$ cat src/rtl/ntt_out_serializer.sv
// ntt_out_serializer
//
// Sits after the pipelined radix-2 NTT. Each time the NTT pulses
// data_valid_in, the whole N-coefficient result vector is captured into
// one of two vector slots. The coefficients are then streamed out one per
// cycle over a valid/ready interface. The NTT cannot be stalled, so a
// vector that arrives while both slots are occupied is dropped. That
// event sets the sticky overflow flag.
//
// Optional feature macro: NTT_SER_BITREV_EN
//   defined     -> coefficients leave in bit-reversed index order, and
//                  m_index reports the reversed index
//   not defined -> natural order 0..N-1
//
// Ports
//   clk            in   rising-edge clock
//   reset          in   asynchronous active-low reset
//   data_valid_in  in   one-cycle capture pulse from the NTT
//   Data_in[0:N-1] in   coefficient vector, sampled only on data_valid_in
//   m_valid        out  a coefficient is presented
//   m_ready        in   consumer accepts the presented coefficient
//   m_data         out  presented coefficient
//   m_index        out  index of m_data within its vector
//   m_last         out  final beat of the vector
//   busy           out  at least one slot occupied
//   overflow       out  sticky, an incoming vector was dropped
//
// Read FSM states
//   state  | meaning
//   IDLE   | no slot occupied, nothing presented
//   STREAM | slot rd_ptr is being emitted, beat selects the coefficient

module ntt_out_serializer #(
    parameter  int W  = 32,
    parameter  int N  = 8,
    localparam int IW = $clog2(N)
) (
    input  logic          clk,
    input  logic          reset,
    input  logic          data_valid_in,
    input  logic [W-1:0]  Data_in [0:N-1],
    output logic          m_valid,
    input  logic          m_ready,
    output logic [W-1:0]  m_data,
    output logic [IW-1:0] m_index,
    output logic          m_last,
    output logic          busy,
    output logic          overflow
);

    typedef enum logic [0:0] {
        IDLE   = 1'b0,
        STREAM = 1'b1
    } state_t;

    state_t        state;
    state_t        state_next;

    logic [W-1:0]  mem [0:1][0:N-1];
    logic          wr_ptr;
    logic          rd_ptr;
    logic [1:0]    occ;
    logic [1:0]    occ_next;
    logic [IW-1:0] beat;
    logic [IW-1:0] sel;

    logic          xfer;
    logic          final_xfer;
    logic          capture;
    logic          drop;

    function automatic logic [IW-1:0] order(input logic [IW-1:0] b);
        logic [IW-1:0] r;
`ifdef NTT_SER_BITREV_EN
        for (int i = 0; i < IW; i++) begin
            r[i] = b[IW-1-i];
        end
`else
        r = b;
`endif
        return r;
    endfunction

    assign sel = order(beat);

    // Transfer qualification depends only on registered state, so there
    // is no path from m_ready into the outputs.
    assign xfer       = (state == STREAM) && m_ready;
    assign final_xfer = xfer && (beat == IW'(N - 1));

    // When both slots are full, a final-beat transfer frees the slot that
    // wr_ptr already points at. The incoming vector can then take that
    // slot on the same edge.
    assign capture = data_valid_in && ((occ != 2'd2) || final_xfer);
    assign drop    = data_valid_in && !capture;

    always_comb begin
        occ_next = occ;
        if (capture && !final_xfer) begin
            occ_next = occ + 2'd1;
        end else if (!capture && final_xfer) begin
            occ_next = occ - 2'd1;
        end
    end

    always_ff @(posedge clk or negedge reset) begin
        if (!reset) begin
            state <= IDLE;
        end else begin
            state <= state_next;
        end
    end

    // The next state looks at occ_next. This lets a capture into an empty
    // buffer raise m_valid straight after the capture edge. It also lets a
    // buffered second vector follow beat N-1 without a bubble.
    always_comb begin
        state_next = state;
        m_valid    = 1'b0;
        m_data     = '0;
        m_index    = '0;
        m_last     = 1'b0;
        case (state)
            IDLE: begin
                if (occ_next != 2'd0) begin
                    state_next = STREAM;
                end
            end
            STREAM: begin
                m_valid = 1'b1;
                m_data  = mem[rd_ptr][sel];
                m_index = sel;
                m_last  = (beat == IW'(N - 1));
                if (occ_next == 2'd0) begin
                    state_next = IDLE;
                end
            end
            default: begin
                state_next = IDLE;
            end
        endcase
    end

    always_ff @(posedge clk or negedge reset) begin
        if (!reset) begin
            for (int s = 0; s < 2; s++) begin
                for (int i = 0; i < N; i++) begin
                    mem[s][i] <= '0;
                end
            end
        end else if (capture) begin
            for (int i = 0; i < N; i++) begin
                mem[wr_ptr][i] <= Data_in[i];
            end
        end
    end

    always_ff @(posedge clk or negedge reset) begin
        if (!reset) begin
            wr_ptr   <= 1'b0;
            rd_ptr   <= 1'b0;
            occ      <= 2'd0;
            beat     <= '0;
            overflow <= 1'b0;
        end else begin
            occ <= occ_next;
            if (capture) begin
                wr_ptr <= ~wr_ptr;
            end
            if (final_xfer) begin
                beat   <= '0;
                rd_ptr <= ~rd_ptr;
            end else if (xfer) begin
                beat <= beat + 1'b1;
            end
            if (drop) begin
                overflow <= 1'b1;
            end
        end
    end

    assign busy = (occ != 2'd0);

endmodule

$ cat config.mk
export PLATFORM = ihp-sg13g2
export DESIGN_NAME = ntt_out_serializer
export DESIGN_NICKNAME = d
export VERILOG_FILES = /design/src/rtl/ntt_out_serializer.sv
export SDC_FILE = /design/constraint.sdc
export NUM_CORES = 1
export LEC_CHECK = 0
export ABC_AREA = 1
export BUFFER_PORTS_ARGS = -buffer_cell sg13g2_buf_1
export CAP_MARGIN = 20
export CORE_MARGIN = 20
export CORE_UTILIZATION = 55
export DETAILED_ROUTE_END_ITERATION = 16
export PLACE_DENSITY = 0.78
export SLEW_MARGIN = 20
export SYNTH_ARGS = -nofsm -noshare
export SYNTH_HDL_FRONTEND = slang
export SYNTH_SLANG_ARGS = --single-unit
$ cat constraint.sdc
create_clock -name clk -period 2.98 [get_ports clk]
set_input_delay 0.149 -clock clk [delete_from_list [all_inputs] [get_ports clk]]
set_output_delay 0.149 -clock clk [all_outputs]
set_load 0.01 [all_outputs]
==> run metrics, run 1 <==
Max Cap Violations 0; largest net degree at the start of global routing 17; clock share of power 22.5%; failing checks fanout limit; syn_nets 3422; Avg Cell Area, Syn 15.0 um^2; Clock Path Buffers 3; Tightest Hold Check Type in2reg; Die H 334 um; dpl hpwl 87900 um; Clock transition at path regs 20 ps; relative slew slack 74.3%; Static Leak 2230 nW; ANT cells 0; Seq cells post-synth 521; Tmin final 2410 ps; Final Hold Vio Count 0; Metal3 routed WL 50900 um; Iter 0 DRT Violations 1786; core box area 0.0855 mm^2; DP Area 0.0496 mm^2; first-pass GRT wire length 168000 um; # Post-CTS Setup Buffers 0; reg2reg path depth 10; post-synthesis sequential area ratio 53.7%; Synth cell types 21; share of cells above drive strength 1 3.17%; WHS Path Cells 3; DIE WIDTH 334 um; final instance area 0.0565 mm^2; cts bufs inserted 83; max-slew violations 0; wire length on Metal2 57100 um; r2r setup slk 820 ps; Synth area leader dfrbpq_1; n_taps 0; max-fanout violation count 1; Switch Pwr 9.45 mW; # rows 77; switch share 30.3%; CTS Sinks 521; Max VDD drop 16.4 mV; clock root cell buf_16; total global-route track usage 12.9%; Min-Delay Startpoint Data_in[35]; layout net count 4158; setup TNS 0 ps; YS warnings 1; most common cell in the netlist nand2_1; wire per inst 29.7 um; routability cong. 0.542; Power Dens Cells 553 mW/mm^2; TritonCTS clock tree done; Critical R2R Capture mem[147]$_DFFE_PN0P_; CTS H-Tree Depth 4; Via density 6.17; Mapped Cells 3162; IO Pins 299; drt pass-1 iters 5; Synth area leaders dfrbpq_1 (54%), o21ai_1 (15%), nand2_1 (14%); post-CTS sizing 0; post-layout util 66.1%; Largest stage delay, worst path 240 ps; Finished Layout Cells 3912; largest delay contributor family on the critical path buffers and inverters; data arrival time of the critical path 2260 ps; Crit. End Element output port; Post-Route WL 116000 um; cell count after placement 3662; DR vias 24100; hold path endpoint mem[291]$_DFFE_PN0P_; gr ovfl total 0; Max FO, Critical Path 7; worst setup path class reg2out; Worst R2R Start beat[0]$_DFFE_PN0P_; Area growth syn-to-layout 18.8%; initial antenna violation count 1; clock skew 11.4 ps; part of the power in combinational logic 29.2%; vias in the first global route 23100; synth cell count leaders nand2_1 (920), o21ai_1 (765), dfrbpq_1 (521), inv_1 (427), nand2b_1 (94); Worst Tran Pin Value 645 ps; RSZ-0062 raised after global routing no; Seq pwr share 48.3%; area share of the largest cell type after synthesis 53.7%; hold_ws 33.6 ps; Worst-Skew Late Latency 330 ps; DRC Markers 0; Tcrit/Tclk final 80.9%; Initial Utilization 55.6%; cell area after synthesis 0.0476 mm^2; Internal 21.8 mW; slack of the critical path 569 ps; data required time at the worst endpoint 2830 ps; DR WL Metal4 7880 um; die area 0.112 mm^2; post-route ant nets 0; IO Port Bufs 298; status finished with violations; CP max-delay cell inv_1; Worst Setup Start Kind register; Synth Flop Type dfrbpq_1; Max Freq 0.415 GHz; Placement Setup Slack 907 ps; Buf+Inv Stages, Crit Path 6; final setup violating endpoints 0; Pwr Total 31.2 mW; CP cell instances inv_1, buf_2, buf_1, buf_1, buf_1, nor2_1, o21ai_1, nand2_1, nand2_1, nand2_1, nand2_1, buf_1
[worst min-delay path, cell delays in order]
cell and delay (ps):
buf_1 50, inv_1 50, o21ai_1 60
[logic make-up (layout without fill, tap and decap cells)]
group	Yosys count	after routing	share of synthesized area, %
AOI/OAI and AO/OA	864	864	16.7
xor gates and xnor gates	4	4	0.122
buffers and inverters	648	1398	11.7
DFF	521	521	53.7
and+or+nand+nor	1125	1125	17.7
[power groups by stage]
| stage | sequential (mW) | clock, mW | combinational [mW] |
|---|---|---|---|
| finish | 15.1 | 7.03 | 9.11 |
| global route | 15.3 | 7.25 | 10.1 |
| CTS | 15.1 | 6.98 | 8.90 |
| detailed placement | 15.1 | 0 | 8.66 |
| global placement | 15.1 | 0 | 8.45 |
| floorplan | 14.7 | 0 | 6.39 |
[layout make-up]
class                           instances  area, um^2
Fill cell                            4064       29000
Sequential cell                       521       25500
Multi-Input combinational cell       1993       16400
Timing Repair Buffer                  872        7760
Clock buffer                           98        4450
Inverter                              427        2320
Clock inverter                          1        5.44
[worst max path at each step]
stage | start | endpoint | cells after the start | slack (ps)
floorplan | state$_DFF_PN0_ | mem[82]$_DFFE_PN0P_ | 11 | 1790
global placement | rd_ptr$_DFFE_PN0P_ | m_data[3] | 13 | 910
detailed placement | rd_ptr$_DFFE_PN0P_ | m_data[2] | 12 | 910
CTS | rd_ptr$_DFFE_PN0P_ | m_data[3] | 13 | 500
global route | beat[0]$_DFFE_PN0P_ | m_data[11] | 12 | 330
finish | rd_ptr$_DFFE_PN0P_ | m_data[2] | 12 | 570
[layer usage]
metal / part of all wire (%) / up-vias / track usage (%)
Metal1: - / 11900 / -
Metal2: 49 / 11200 / 32.0
Metal3: 44 / 968 / 20.5
Metal4: 6.8 / 10 / 0.471
Metal5: 0.14 / - / 0
[state kept, by name (all words and copies together) (netlist names)]
name / count
mem: 512
state: 1
wr_ptr: 1
occ: 2
overflow: 1
rd_ptr: 1
beat: 3
[cells in the final DEF, fill, tap and decap left out]
master	count
nand2_1	920
o21ai_1	765
buf_1	700
dfrbpq_1	521
inv_1	428
dlygate4sd3_1	151
buf_16	98
nand2b_1	94
nor2_1	65
a22oi_1	64
nand3_1	37
a21oi_1	35
buf_2	17
buf_4	4
nand2_2	3
nor2b_1	3
xnor2_1	3
nor2_2	1
nand2b_2	1
nand3b_1	1
xor2_1	1
[what timing repair did]
item                                    in CTS  in global routing
hold endpoints to repair                   238                 29
hold buffers                               129                 22
endpoints found under the setup margin       0                  0
No activity file was read; power rests on OpenSTA's default activity.
==> run 2, diff against run 1 <==
clock period = 2.5 ns   (was 2.98 ns; I/O delays follow)
==> run 2 against run 1 <==
The flow still finishes with violations (fanout limit). Count of clock-buffer cells in the layout unchanged. Final cell count rose by 1.2%. Global-route usage increased by 0.58 points. Setup slack got worse by 340 ps.
==> run metrics, run 2 (same netlist as run 1, synthesis figures left out) <==
status finished with violations (unchanged); failing checks fanout limit (unchanged); data arrival time of the critical path 2150 ps (was 2260 ps); CTS Sinks 521 (unchanged); Tmin final 2270 ps; largest net degree at the start of global routing 17 (unchanged); wire per inst 30.0 um (was 29.7 um); die area 0.112 mm^2 (unchanged); Clock transition at path regs 30 ps (was 20 ps); Iter 0 DRT Violations 2043 (was 1786); max-slew violations 0 (unchanged); first-pass GRT wire length 174000 um (was 168000 um); cts bufs inserted 83 (unchanged); RSZ-0062 raised after global routing no (unchanged); post-layout util 67.0% (was 66.1%); top flop regs mem: 512 flops, beat: 3 flops, occ: 2 flops (unchanged); final setup violating endpoints 0 (unchanged); CP cell instances buf_1, buf_1, buf_1, buf_1, o21ai_1, a22oi_1, nand2_1, nand2_1, nand2_1, buf_1 (was inv_1, buf_2, buf_1, buf_1, buf_1, nor2_1, o21ai_1, nand2_1, nand2_1, nand2_1, nand2_1, buf_1); worst setup path class reg2out (unchanged); clock skew 9.34 ps (was 11.4 ps); Largest stage delay, worst path 260 ps (was 240 ps); CP max-delay cell dfrbpq_2 (was inv_1); setup TNS 0 ps (unchanged); initial antenna violation count 0 (was 1); Max FO, Critical Path 8 (was 7); dpl hpwl 89300 um (was 87900 um); vias in the first global route 23600 (was 23100); IO Port Bufs 298 (unchanged); WHS Path Cells 3 (unchanged); Critical Path Most Common Cell buf_1; ANT cells 0 (unchanged); Max Cap Violations 0 (unchanged); Worst setup startpoint rd_ptr$_DFFE_PN0P_ (unchanged); most common cell after layout, fill and taps aside nand2_1 (unchanged); Placement Setup Slack 517 ps (was 907 ps); Tightest Hold Check Type in2reg (unchanged); reg2reg path depth 10 (unchanged); DR vias 24600 (was 24100); Static Leak 2220 nW (was 2230 nW); Power Dens Cells 652 mW/mm^2 (was 553 mW/mm^2); DRC Markers 0 (unchanged); Worst Setup Start Kind register (unchanged); Die H 334 um (unchanged); post-route ant nets 0 (unchanged); Area growth syn-to-layout 20.5% (was 18.8%); Via density 6.23 (was 6.17); Worst Tran Pin Value 351 ps (was 645 ps); Crit. End Element output port (unchanged); # Post-CTS Setup Buffers 0 (unchanged); n_taps 0 (unchanged); Worst R2R Start beat[0]$_DFFE_PN0P_ (unchanged); Worst-Skew Late Latency 330 ps (about the same); commonest cells after routing, fill and taps aside nand2_1 (920), o21ai_1 (765), buf_1 (695) (was nand2_1 (920), o21ai_1 (765), buf_1 (700)); max reg flops 512 (unchanged); CTS H-Tree Depth 4 (unchanged); core box area 0.0855 mm^2 (unchanged); Initial Utilization 55.6% (unchanged); TritonCTS clock tree done (unchanged); data required time at the worst endpoint 2380 ps (was 2830 ps); Tcrit/Tclk final 91.0%; # rows 77 (unchanged); Min-Delay Startpoint Data_in[65] (was Data_in[35]); gr ovfl total 0 (unchanged); max-fanout violation count 1 (unchanged); slack of the critical path 225 ps (was 569 ps); DIE WIDTH 334 um (unchanged); IO Pins 299 (unchanged); total global-route track usage 13.5% (was 12.9%); Clock Path Buffers 3 (unchanged); drt pass-1 iters 5 (unchanged); Post-Route WL 119000 um (was 116000 um); Final Hold Vio Count 0 (unchanged); Largest Register mem (unchanged); Max Freq 0.440 GHz; Max VDD drop 21.8 mV (was 16.4 mV); relative slew slack 86.0% (was 74.3%); clock root cell buf_16 (unchanged); routability cong. 0.547 (was 0.542); share of cells above drive strength 1 3.49% (was 3.17%); layout net count 4205 (was 4158)
run 2: cell types whose count changed in the layout (fill, tap and decap cells not counted), sizes merged:
| cell | before | now |
|---|---|---|
| buf | 819 | 825 |
| dlygate4sd3 | 151 | 192 |
run 2: worst max-delay path: cells and delay by family, from the launching register on:
kind	cells	cell delay, ps
compound gates	2	330
buf+inv	5	970
flops	1	260
simple gates	3	270
run 2: power by group:
part | switching [mW] | total, mW | internal [mW]
sequential | 1.41 | 18.0 | 16.6
clock | 2.67 | 8.36 | 5.68
combinational | 7.26 | 11.0 | 3.72
run 2: routing by layer:
layer / vias to the layer above / global-route usage (%) / routed length (um)
Metal2: 11400 / 33.5 / 56700
Metal4: 9 / 1.36 / 10400
Metal5: - / 0 / 25
Metal3: 1217 / 20.7 / 51600
Metal1: 12000 / - / -
run 2: per-stage QoR:
stage | cell area, um^2 | power [mW] | hold WS [ps] | std cells
2_1_floorplan | 47600 | 25.1 | 222 | 3162
3_3_place_gp | 49700 | 28.1 | 275 | 3668
3_5_place_dp | 49700 | 28.4 | 279 | 3668
4_1_cts | 57300 | 37.0 | 0.000278 | 3959
5_1_grt | 57300 | 39.1 | 1.29 | 3959
6_report | 57300 | 37.4 | 36.7 | 3959
run 2: final timing paths:
kind / to / slack (ps)
worst min register to register: mem[366]$_DFFE_PN0P_ / 280
worst max register to register: mem[271]$_DFFE_PN0P_ / 580
worst max-delay path: m_data[19] / 230
min in group asynchronous: mem[298]$_DFFE_PN0P_ / 230
max in group asynchronous: mem[184]$_DFFE_PN0P_ / 1460
worst min-delay path: mem[321]$_DFFE_PN0P_ / 40
run 2: final cells by class:
type	count	area (um^2)
clock buffer	98	4450
clock inverter	1	5.44
fill	3893	28200
inverter	427	2330
multi-input combinational	1993	16400
sequential	521	25500
timing repair buffer	919	8560
run 2: repair_timing:
| action | 4_1_cts | 5_1_grt |
|---|---|---|
| hold buffers | 192 | 0 |
| hold endpoints to repair | 366 | 0 |
| setup endpoints to repair | 0 | 17 |
| gates resized for setup | 0 | 5 |
